$ cat config.mk
export PLATFORM = ihp-sg13g2
export DESIGN_NAME = ext_obi_rr_arbiter
export DESIGN_NICKNAME = d
export VERILOG_FILES = /design/src/rtl/ext_obi_rr_arbiter.sv
export SDC_FILE = /design/constraint.sdc
export NUM_CORES = 1
export LEC_CHECK = 0
export ABC_AREA = 1
export ABC_CLOCK_PERIOD_IN_PS = 4500
export BUFFER_PORTS_ARGS = -buffer_cell sg13g2_buf_2
export CAP_MARGIN = 20
export CELL_PAD_IN_SITES_DETAIL_PLACEMENT = 0
export CELL_PAD_IN_SITES_GLOBAL_PLACEMENT = 1
export CORE_MARGIN = 20
export CORE_UTILIZATION = 19
export DETAILED_ROUTE_END_ITERATION = 8
export GPL_TIMING_DRIVEN = 0
export PLACE_DENSITY = 0.93
export SYNTH_ARGS = -nofsm -noshare
export SYNTH_HDL_FRONTEND = slang
export SYNTH_SLANG_ARGS = --single-unit
$ cat constraint.sdc
create_clock -name clk_i -period 4.5 [get_ports clk_i]
set_clock_uncertainty 0.15 [all_clocks]
set_input_delay 0.45 -clock clk_i [delete_from_list [all_inputs] [get_ports clk_i]]
set_output_delay 0.45 -clock clk_i [all_outputs]
set_load 0.02 [all_outputs]
$ cat src/rtl/ext_obi_rr_arbiter.sv
// Round-robin arbiter sharing one OBI slave port between several OBI masters.
// An in-order ID FIFO routes each response to the master that issued it.
package obi_pkg;
   typedef struct packed {
      logic        req;
      logic        we;
      logic [3:0]  be;
      logic [31:0] addr;
      logic [31:0] wdata;
   } obi_req_t;

   typedef struct packed {
      logic        gnt;
      logic        rvalid;
      logic [31:0] rdata;
   } obi_resp_t;
endpackage

module ext_obi_rr_arbiter #(
   parameter int unsigned  NUM_MASTERS     = 4,
   parameter int unsigned  MAX_OUTSTANDING = 2,
   localparam int unsigned IdxWidth = (NUM_MASTERS > 1) ? $clog2(NUM_MASTERS) : 1,
   localparam int unsigned CntWidth = $clog2(MAX_OUTSTANDING + 1)
) (
   input  logic                                     clk_i,
   input  logic                                     rst_ni,
   input  obi_pkg::obi_req_t  [NUM_MASTERS-1:0]     master_req_i,
   output obi_pkg::obi_resp_t [NUM_MASTERS-1:0]     master_resp_o,
   output obi_pkg::obi_req_t                        slave_req_o,
   input  obi_pkg::obi_resp_t                       slave_resp_i,
   output logic [CntWidth-1:0]                      outstanding_o,
   output logic                                     busy_o,
   output logic                                     spurious_rvalid_o
);
   localparam int unsigned PtrWidth = (MAX_OUTSTANDING > 1) ? $clog2(MAX_OUTSTANDING) : 1;

   logic [IdxWidth-1:0] rr_ptr, locked_idx_q, locked_idx_d, arb_idx, sel;
   logic                lock_q, lock_d, arb_found, sel_valid, full, accept, pop;
   logic [IdxWidth-1:0] fifo_mem [MAX_OUTSTANDING];
   logic [PtrWidth-1:0] wr_ptr, rd_ptr;
   logic [CntWidth-1:0] cnt;

   function automatic logic [PtrWidth-1:0] ptr_inc(input logic [PtrWidth-1:0] p);
      return (p == PtrWidth'(MAX_OUTSTANDING - 1)) ? '0 : p + 1'b1;
   endfunction

   // Cyclic search from rr_ptr: first the upper segment, then wrap to 0.
   always_comb begin
      arb_found = 1'b0;
      arb_idx   = '0;
      for (int i = 0; i < int'(NUM_MASTERS); i++) begin
         if (!arb_found && master_req_i[i].req && i >= int'(rr_ptr)) begin
            arb_found = 1'b1;
            arb_idx   = IdxWidth'(i);
         end
      end
      for (int i = 0; i < int'(NUM_MASTERS); i++) begin
         if (!arb_found && master_req_i[i].req) begin
            arb_found = 1'b1;
            arb_idx   = IdxWidth'(i);
         end
      end
   end

   always_comb begin
      sel_valid   = lock_q | arb_found;
      sel         = lock_q ? locked_idx_q : arb_idx;
      full        = (cnt >= CntWidth'(MAX_OUTSTANDING));
      slave_req_o = '0;
      if (sel_valid) slave_req_o = master_req_i[sel];
      if (full)      slave_req_o.req = 1'b0;
      accept      = slave_req_o.req & slave_resp_i.gnt;
      pop         = slave_resp_i.rvalid & (cnt != '0);
   end

   // A presented-but-ungranted request freezes the decision; a full stall does not.
   always_comb begin
      lock_d       = lock_q;
      locked_idx_d = locked_idx_q;
      if (accept) begin
         lock_d = 1'b0;
      end else if (slave_req_o.req) begin
         lock_d       = 1'b1;
         locked_idx_d = sel;
      end
   end

   always_comb begin
      for (int i = 0; i < int'(NUM_MASTERS); i++) begin
         master_resp_o[i].rdata  = slave_resp_i.rdata;
         master_resp_o[i].gnt    = accept & (sel == IdxWidth'(i));
         master_resp_o[i].rvalid = pop & (fifo_mem[rd_ptr] == IdxWidth'(i));
      end
      spurious_rvalid_o = slave_resp_i.rvalid & (cnt == '0);
      busy_o            = (cnt != '0) | lock_q;
      outstanding_o     = cnt;
   end

   always_ff @(posedge clk_i or negedge rst_ni) begin
      if (!rst_ni) begin
         lock_q       <= 1'b0;
         locked_idx_q <= '0;
         rr_ptr       <= '0;
      end else begin
         lock_q       <= lock_d;
         locked_idx_q <= locked_idx_d;
         if (accept) rr_ptr <= (sel == IdxWidth'(NUM_MASTERS - 1)) ? '0 : sel + 1'b1;
      end
   end

   always_ff @(posedge clk_i or negedge rst_ni) begin
      if (!rst_ni) begin
         wr_ptr <= '0;
         rd_ptr <= '0;
         cnt    <= '0;
         for (int i = 0; i < int'(MAX_OUTSTANDING); i++) fifo_mem[i] <= '0;
      end else begin
         if (accept) begin
            fifo_mem[wr_ptr] <= sel;
            wr_ptr           <= ptr_inc(wr_ptr);
         end
         if (pop) rd_ptr <= ptr_inc(rd_ptr);
         if (accept && !pop)      cnt <= cnt + 1'b1;
         else if (pop && !accept) cnt <= cnt - 1'b1;
      end
   end
endmodule

==> results of run 1 <==
[state kept, by name, summed over array words and instances, names as in the netlist]
name,cells
locked_idx_q,2
wr_ptr,1
rd_ptr,1
fifo_mem,4
outstanding_o,2
rr_ptr,2
lock_q,1
[cell usage after synthesis, types with 3 or more instances]
cell type / number
nor2_1: 20
nand2b_1: 4
a21oi_1: 79
nor2b_1: 4
dfrbpq_1: 13
nand3_1: 7
inv_1: 10
o21ai_1: 8
nand2_1: 22
inv_2: 3
a22oi_1: 138
buf_1: 167
[worst max path at each step]
| stage | slack (ns) | startpoint | cells after the start | to |
|---|---|---|---|---|
| finish | 1.31 | master_req_i[69] | 16 | slave_req_o[5] |
| detailed placement | 1.25 | master_req_i[69] | 16 | slave_req_o[5] |
| CTS | 1.24 | master_req_i[69] | 16 | slave_req_o[5] |
| floorplan | 2.08 | master_req_i[69] | 18 | master_resp_o[101] |
| global placement | 1.44 | master_req_i[69] | 15 | slave_req_o[5] |
| global route | 1.0 | master_req_i[69] | 16 | slave_req_o[5] |
[critical path: cells and delay by family]
| family | cells | cell delay [ns] |
|---|---|---|
| and+or+nand+nor | 9 | 0.79 |
| AOI/OAI and AO/OA | 2 | 0.35 |
| buffers and inverters | 5 | 1.01 |
[through the flow]
stage	instances	instance area, µm²	worst slack, ns	utilization (%)	power (mW)
floorplan	487	4800	2.08	-	1.58
global placement	980	9270	1.44	37.8	2.55
detailed placement	1018	9550	1.25	38.9	2.68
CTS	1022	9620	1.24	39.2	2.76
global route	1022	9620	0.998	39.2	2.96
finish	1022	9620	1.31	39.2	2.75
[cells by family after synthesis]
| group | count (synthesis) |
|---|---|
| simple gates | 65 |
| buf+inv | 181 |
| xor+xnor | 2 |
| flops | 13 |
| compound gates | 226 |
[power groups by stage]
stage	logic, mW	registers, mW	clock network [mW]
after global routing	2.62	0.266	0.0811
after floorplan	1.32	0.260	0
after global placement	2.29	0.260	0
final	2.42	0.261	0.0756
after CTS	2.42	0.261	0.0764
after detailed placement	2.42	0.262	0
[per-layer routing]
metal	up-vias	part of all wire (%)	GRT usage (%)
Metal5	-	0	0
Metal3	164	46	18.1
Metal4	0	3.2	0.215
Metal1	2750	-	-
Metal2	2547	51	27.0
[cell type report]
class | count | area (µm²)
clock buffer | 3 | 70.8
multi-input combinational | 293 | 2860
timing repair buffer | 531 | 4750
sequential | 13 | 637
fill | 1728 | 14900
buffer | 168 | 1220
inverter | 13 | 76.2
clock inverter | 1 | 5.44
==> tab_implementation.tex, run 1 <==
\begin{tabular}{lr}
\hline
Metric & Value \\
\hline
\multicolumn{2}{l}{\textbf{Detailed routing}} \\
Total number of vias & 5461 \\
WL per Instance & roughly 35 µm \\
DRC violation count after routing & 0 \\
Routed Metal4 length & about 1100 µm \\
Count of nets left with antenna violations after detail routing & 0 \\
Violation count after the first detailed-routing iteration & about 260 \\
Wire length on Metal2 & about 18000 µm \\
Total Routed Length & 35600 µm \\
First-pass detailed-route iteration total & 4 \\
Average via count per standard cell & between 5 and 6 \\
Metal3 wire len & approximately 16000 µm \\
\multicolumn{2}{l}{\textbf{Logic synthesis}} \\
Area contributors post-synth & a22oi\_1 (31\%), buf\_1 (25\%), a21oi\_1 (15\%) \\
Warnings, synthesis & 1 \\
Synthesized instance count & 487 \\
Cell type contributing the most total cell area after synthesis & a22oi\_1 \\
Xor-xnor portion of the synthesized cell area & 0.606\% \\
Mean area per synthesized cell & $\sim$9.9 µm² \\
Post-synth net total & around 800 \\
Synth cell types & 21 \\
Yosys chip area & about 4800 µm² \\
Synthesized cell area & 4800 µm² \\
Flip-flop and latch count after synthesis & 13 \\
Fraction of synthesized cell area taken by the top area cell type & 31.2\% \\
Share of the yosys chip area belonging to registers & 13.3\% \\
Ys flop type & dfrbpq\_1 \\
Main combinational cell family by area after synthesis & compound AO/OA/AOI/OAI gates \\
Compound-gate portion of the synthesized area & around half \\
Multiplexer share of the synthesized area & 0\% \\
Area fraction in and, or, nand and nor cells after synthesis & between 10 and 15\% \\
\multicolumn{2}{l}{\textbf{Critical path}} \\
Crit path largest cell delay & 0.34 ns \\
Reg-to-reg slack, setup & about 2.2 ns \\
Critical Path, Cell by Cell & buf\_2, nand2\_1, nand2\_1, nand2\_1, nand3\_1, nor2\_1, nand2\_1, nand2\_1, nand2b\_1, nor2\_1, buf\_1, buf\_1, buf\_1, a22oi\_1, a21oi\_1, buf\_2 \\
CP max FO & 8 \\
Type of the worst setup path & primary input to output pin \\
Cell count of the worst reg-to-reg path & 18 \\
Arrival @ worst endpoint & 2.59 ns \\
Dominant cell type by count on the critical path & nand2\_1 \\
Critical Path Slowest Stage Cell & buf\_1 \\
Startpoint kind of the worst setup timing path & primary input \\
Endpoint of the lowest-slack register-to-register path & locked\_idx\_q[1]\$\_DFFE\_PN0P\_ \\
Critical Path RT & around 4 ns \\
Crit. End Element & output pin \\
R2R Path Start & rr\_ptr[1]\$\_DFFE\_PN0P\_ \\
\multicolumn{2}{l}{\textbf{Power and ir drop}} \\
Part of the power in registers & roughly a tenth \\
Cell leakage power & a little under 1000 nW \\
Sw frac & 57.6\% \\
Clock power frac & about 2.7\% \\
Switching power of the nets & between 1.5 and 2 mW \\
Internal power summed over all cells & between 1 and 1.5 mW \\
Power density normalized to cell area & 286 nW/µm² \\
Maximum resistive drop on vdd & 0.00611 V \\
Combinational Power Share & 87.8\% \\
\multicolumn{2}{l}{\textbf{Clock tree}} \\
Buffers from clock root to sink, at most & 2 \\
Clock latency reported for the late side of the worst-skew pair & approximately 0.12 ns \\
Clock tree from TritonCTS & done \\
Cts hold-fix bufs & 0 \\
Setup Fix Bufs, Post-CTS & 0 \\
CTS Sinks & 13 \\
Clk Tree Root Cell & buf\_8 \\
Level count of the clock H-tree & 1 \\
Clock transition at path regs & about 0.03 ns \\
CTS buffer count & 3 \\
Post-cts resize count & 0 \\
\multicolumn{2}{l}{\textbf{Run}} \\
Max-cap violations & 0 \\
\multicolumn{2}{l}{\textbf{Placed design}} \\
Buffers on Ports & $\sim$490 \\
Gpl congestion & 0.651 \\
Half-perimeter wire length after placement & 32300 µm \\
\multicolumn{2}{l}{\textbf{STA}} \\
Number of hold violations in the final report & 0 \\
Setup TNS after final layout & 0 ns \\
Final number of max-transition violations & 0 \\
Worst rel slew slack & approximately 86\% \\
Period Utilization, post-route & between 70\% and 80\% \\
Number of failing setup endpoints in the final timing report & 0 \\
Max-fanout violation count & 0 \\
Max Freq & about 310 MHz \\
Unrepaired setup endpoints after global routing & no \\
Final min period & 3.19 ns \\
Fin Hold WS & approximately 0.15 ns \\
Transition time at the pin with the least slew margin & around 0.35 ns \\
\multicolumn{2}{l}{\textbf{GRT}} \\
Maximum number of pins on one net before global-route repair & 9 \\
Remaining Overflow, GRT & 0 \\
Initial antenna violation count & 0 \\
Global-route wire length before repair & 47000 µm \\
GR Util All Layers & 11.1\% \\
Vias in the first global route & between 5000 and 6000 \\
\multicolumn{2}{l}{\textbf{Final layout}} \\
Fraction of layout instances using a drive strength above 1 & $\sim$50\% \\
Antenna Diode Count & 0 \\
Most frequent cells in the layout & buf\_2 (494), buf\_1 (205), a22oi\_1 (138) \\
Area added between synthesis and finish & 101\% \\
Most common cell after layout, fill and taps aside & buf\_2 \\
Net total in the final layout & about 1300 \\
\multicolumn{2}{l}{\textbf{Die}} \\
Total core area & about 25000 µm² \\
Die width & 199 µm \\
Taps Inserted & 0 \\
I/O pin cnt & approximately 530 \\
Effective utilization at floorplan & roughly a fifth \\
Cell Rows & 41 \\
Die area & 39600 µm² \\
Height of the die & a little under 200 µm \\
\multicolumn{2}{l}{\textbf{Outcome}} \\
Status & complete, no violations \\
\multicolumn{2}{l}{\textbf{Worst hold path}} \\
Startpoint of the tightest hold check path & locked\_idx\_q[0]\$\_DFFE\_PN0P\_ \\
Terminating pin of the worst hold path & locked\_idx\_q[0]\$\_DFFE\_PN0P\_ \\
Cell depth of the worst hold path & 2 \\
Classification of the worst-slack hold path & flop to flop \\
\hline
\end{tabular}
No activity file was read; power rests on OpenSTA's default activity.
==> run 2, diff against run 1 <==
--- a/config.mk
+++ b/config.mk
@@ -6,16 +6,16 @@
 export NUM_CORES = 1
 export LEC_CHECK = 0
 export ABC_AREA = 1
-export ABC_CLOCK_PERIOD_IN_PS = 4500
+export ABC_CLOCK_PERIOD_IN_PS = 3100
 export BUFFER_PORTS_ARGS = -buffer_cell sg13g2_buf_2
 export CAP_MARGIN = 20
 export CELL_PAD_IN_SITES_DETAIL_PLACEMENT = 0
 export CELL_PAD_IN_SITES_GLOBAL_PLACEMENT = 1
 export CORE_MARGIN = 20
-export CORE_UTILIZATION = 19
+export CORE_UTILIZATION = 17
 export DETAILED_ROUTE_END_ITERATION = 8
 export GPL_TIMING_DRIVEN = 0
-export PLACE_DENSITY = 0.93
+export PLACE_DENSITY = 0.84
 export SYNTH_ARGS = -nofsm -noshare
 export SYNTH_HDL_FRONTEND = slang
 export SYNTH_SLANG_ARGS = --single-unit
==> constraint.sdc (replaced) <==
create_clock -name clk_i -period 3.1 [get_ports clk_i]
set_clock_uncertainty 0.15 [all_clocks]
set_input_delay 0.31 -clock clk_i [delete_from_list [all_inputs] [get_ports clk_i]]
set_output_delay 0.31 -clock clk_i [all_outputs]
set_load 0.02 [all_outputs]
==> run 2 against run 1 <==
Against the previous run: sequential share of layout area is the same; largest cell class unchanged; combinational power up 43%; critical path depth increased by 1; final area is the same; setup slack got worse by 0.95 ns; register-to-register slack worse by 1.4 ns; count of clock-buffer cells in the layout is the same; total power rose by 43%; non-clock buffer count did not move; largest power group unchanged; global-route usage down 1.1 points; sequential power is 44% higher.
==> tab_implementation.tex, run 2 (synthesized netlist as in run 1, its figures left out) <==
\begin{tabular}{lr}
\hline
Metric & Value \\
\hline
\multicolumn{2}{l}{\textbf{Outcome}} \\
Status & complete, no violations \\
\multicolumn{2}{l}{\textbf{Critical path}} \\
Endpoint of the lowest-slack register-to-register path & locked\_idx\_q[1]\$\_DFFE\_PN0P\_ \\
Crit. End Element & output pin \\
Arrival @ worst endpoint & approximately 2.3 ns \\
Startpoint kind of the worst setup timing path & primary input \\
Critical path launch point & master\_req\_i[69] \\
Cell count of the worst reg-to-reg path & 18 \\
Critical Path, Cell by Cell & buf\_2, nand2\_1, nand2\_1, nand2\_1, nand3\_1, nand2\_1, nand2\_1, a21oi\_1, nor2\_1, buf\_1, buf\_1, buf\_1, buf\_1, buf\_1, a22oi\_1, a21oi\_1, buf\_2 \\
Reg-to-reg slack, setup & roughly 0.85 ns \\
Crit path largest cell delay & $\sim$0.24 ns \\
Critical path buffers and inverters & 7 \\
Type of the worst setup path & primary input to output pin \\
Critical Path Slowest Stage Cell & buf\_1 \\
Levels on crit path & 17 \\
Critical Path RT & around 2.6 ns \\
Cell type group with the largest total delay on the critical path & buffers and inverters \\
Destination of the critical timing path & slave\_req\_o[29] \\
R2R Path Start & rr\_ptr[1]\$\_DFFE\_PN0P\_ \\
CP max FO & 8 \\
\multicolumn{2}{l}{\textbf{Power and ir drop}} \\
Power density normalized to cell area & about 410 nW/µm² \\
Combinational Power Share & between 80 and 90\% \\
Clock power frac & slightly below 3\% \\
Cell leakage power & 1150 nW \\
Maximum resistive drop on vdd & roughly 0.011 V \\
Part of the power in registers & a little under a tenth \\
Power after layout & roughly 4 mW \\
Internal power summed over all cells & about 1.7 mW \\
Sw frac & $\sim$57\% \\
Switching power of the nets & 2.25 mW \\
\multicolumn{2}{l}{\textbf{Die}} \\
Die area & between 40000 and 50000 µm² \\
Height of the die & between 200 and 250 µm \\
I/O pin cnt & 526 \\
Cell Rows & 43 \\
Taps Inserted & 0 \\
Effective utilization at floorplan & roughly 18\% \\
Die width & slightly above 200 µm \\
Total core area & around 27000 µm² \\
\multicolumn{2}{l}{\textbf{Worst hold path}} \\
Startpoint of the tightest hold check path & locked\_idx\_q[0]\$\_DFFE\_PN0P\_ \\
Classification of the worst-slack hold path & flop to flop \\
\multicolumn{2}{l}{\textbf{Detailed routing}} \\
DRC violation count after routing & 0 \\
Total Routed Length & around 36000 µm \\
Total number of vias & roughly 5400 \\
Average via count per standard cell & approximately 5.3 \\
First-pass detailed-route iteration total & 4 \\
WL per Instance & between 30 and 40 µm \\
Violation count after the first detailed-routing iteration & a little over 300 \\
Count of nets left with antenna violations after detail routing & 0 \\
\multicolumn{2}{l}{\textbf{Final layout}} \\
Register with the highest flop count & fifo\_mem \\
Antenna Diode Count & 0 \\
Net total in the final layout & 1339 \\
Most frequent cells in the layout & buf\_2 (494), buf\_1 (205), a22oi\_1 (138) \\
Most common cell after layout, fill and taps aside & buf\_2 \\
Area added between synthesis and finish & 101\% \\
Max reg flops & 4 \\
Filler Cells Inserted & a little under 2000 \\
Fraction of layout instances using a drive strength above 1 & around 50\% \\
Area used by multi-input combinational logic & around 2900 µm² \\
Register Area & 637 µm² \\
Final core area utilization & a little over a third \\
\multicolumn{2}{l}{\textbf{STA}} \\
Unrepaired setup endpoints after global routing & no \\
Number of hold violations in the final report & 0 \\
Final number of max-transition violations & 0 \\
Worst rel slew slack & between 80\% and 90\% \\
Max-fanout violation count & 0 \\
Final min period & around 2.7 ns \\
Period Utilization, post-route & around nine tenths \\
Max Freq & between 300 and 400 MHz \\
Setup TNS after final layout & 0 ns \\
Transition time at the pin with the least slew margin & approximately 0.26 ns \\
Number of failing setup endpoints in the final timing report & 0 \\
\multicolumn{2}{l}{\textbf{Placed design}} \\
Buffers on Ports & around 490 \\
Gpl congestion & between 0.6 and 0.7 \\
Half-perimeter wire length after placement & about 32000 µm \\
\multicolumn{2}{l}{\textbf{Clock tree}} \\
Buffers from clock root to sink, at most & 2 \\
Setup Fix Bufs, Post-CTS & 0 \\
Cts hold-fix bufs & 0 \\
Post-cts resize count & 0 \\
Clock transition at path regs & approximately 0.030 ns \\
Clk Tree Root Cell & buf\_8 \\
CTS buffer count & 3 \\
Clock tree from TritonCTS & done \\
Level count of the clock H-tree & 1 \\
Clock latency reported for the late side of the worst-skew pair & 0.13 ns \\
CTS Sinks & 13 \\
\multicolumn{2}{l}{\textbf{GRT}} \\
Initial antenna violation count & 0 \\
Vias in the first global route & approximately 5400 \\
GR Util All Layers & between 9 and 10\% \\
Maximum number of pins on one net before global-route repair & 9 \\
Remaining Overflow, GRT & 0 \\
Global-route wire length before repair & between 40000 and 50000 µm \\
\multicolumn{2}{l}{\textbf{Run}} \\
Max-cap violations & 0 \\
\hline
\end{tabular}
==> run 2: how the worst min path moves through the flow <==
stage                                  end  cells past startpoint
2_1_floorplan  locked_idx_q[0]$_DFFE_PN0P_                      2
3_3_place_gp   locked_idx_q[0]$_DFFE_PN0P_                      2
3_5_place_dp   locked_idx_q[1]$_DFFE_PN0P_                      2
4_1_cts        locked_idx_q[1]$_DFFE_PN0P_                      2
5_1_grt        locked_idx_q[0]$_DFFE_PN0P_                      2
6_report       locked_idx_q[0]$_DFFE_PN0P_                      2
==> run 2: cell type report <==
type                       count  area share [%]
sequential                    13            6.62
clock inverter                 1          0.0566
inverter                      13           0.792
clock buffer                   3           0.735
timing repair buffer         531            49.3
multi-input combinational    293            29.8
buffer                       168            12.7
==> run 2: per-layer routing <==
metal   vias to the layer above  global-route usage (%)  routed length [µm]
Metal3                      148                    16.1               16200
Metal2                     2530                    24.5               18200
Metal4                        0                   0.135                1130
Metal1                     2743                       -                   -
Metal5                        -                       0                   0
==> run 2: tightest hold or removal path: cells and delay by family (launching register included) <==
kind	cells	cell delay [ns]
flops	1	0.18
simple gates	1	0.04
compound gates	1	0.04
==> run 2: power groups by stage <==
stage	combinational, mW	sequential (mW)	clock (mW)
after floorplan	1.91	0.378	0
after global placement	3.30	0.379	0
after detailed placement	3.46	0.379	0
after CTS	3.47	0.377	0.115
after global routing	3.74	0.383	0.122
final	3.46	0.377	0.113
==> run 2: metrics by stage <==
| step | cells | area, µm² | setup slack (ns) | hold slack [ns] |
|---|---|---|---|---|
| after global routing | 1022 | 9620 | 0.0620 | 0.166 |
| after CTS | 1022 | 9620 | 0.304 | 0.145 |
| final | 1022 | 9620 | 0.353 | 0.141 |
| after detailed placement | 1018 | 9550 | 0.312 | 0.135 |
| after floorplan | 487 | 4800 | 0.956 | 0.119 |
| after global placement | 980 | 9270 | 0.422 | 0.131 |
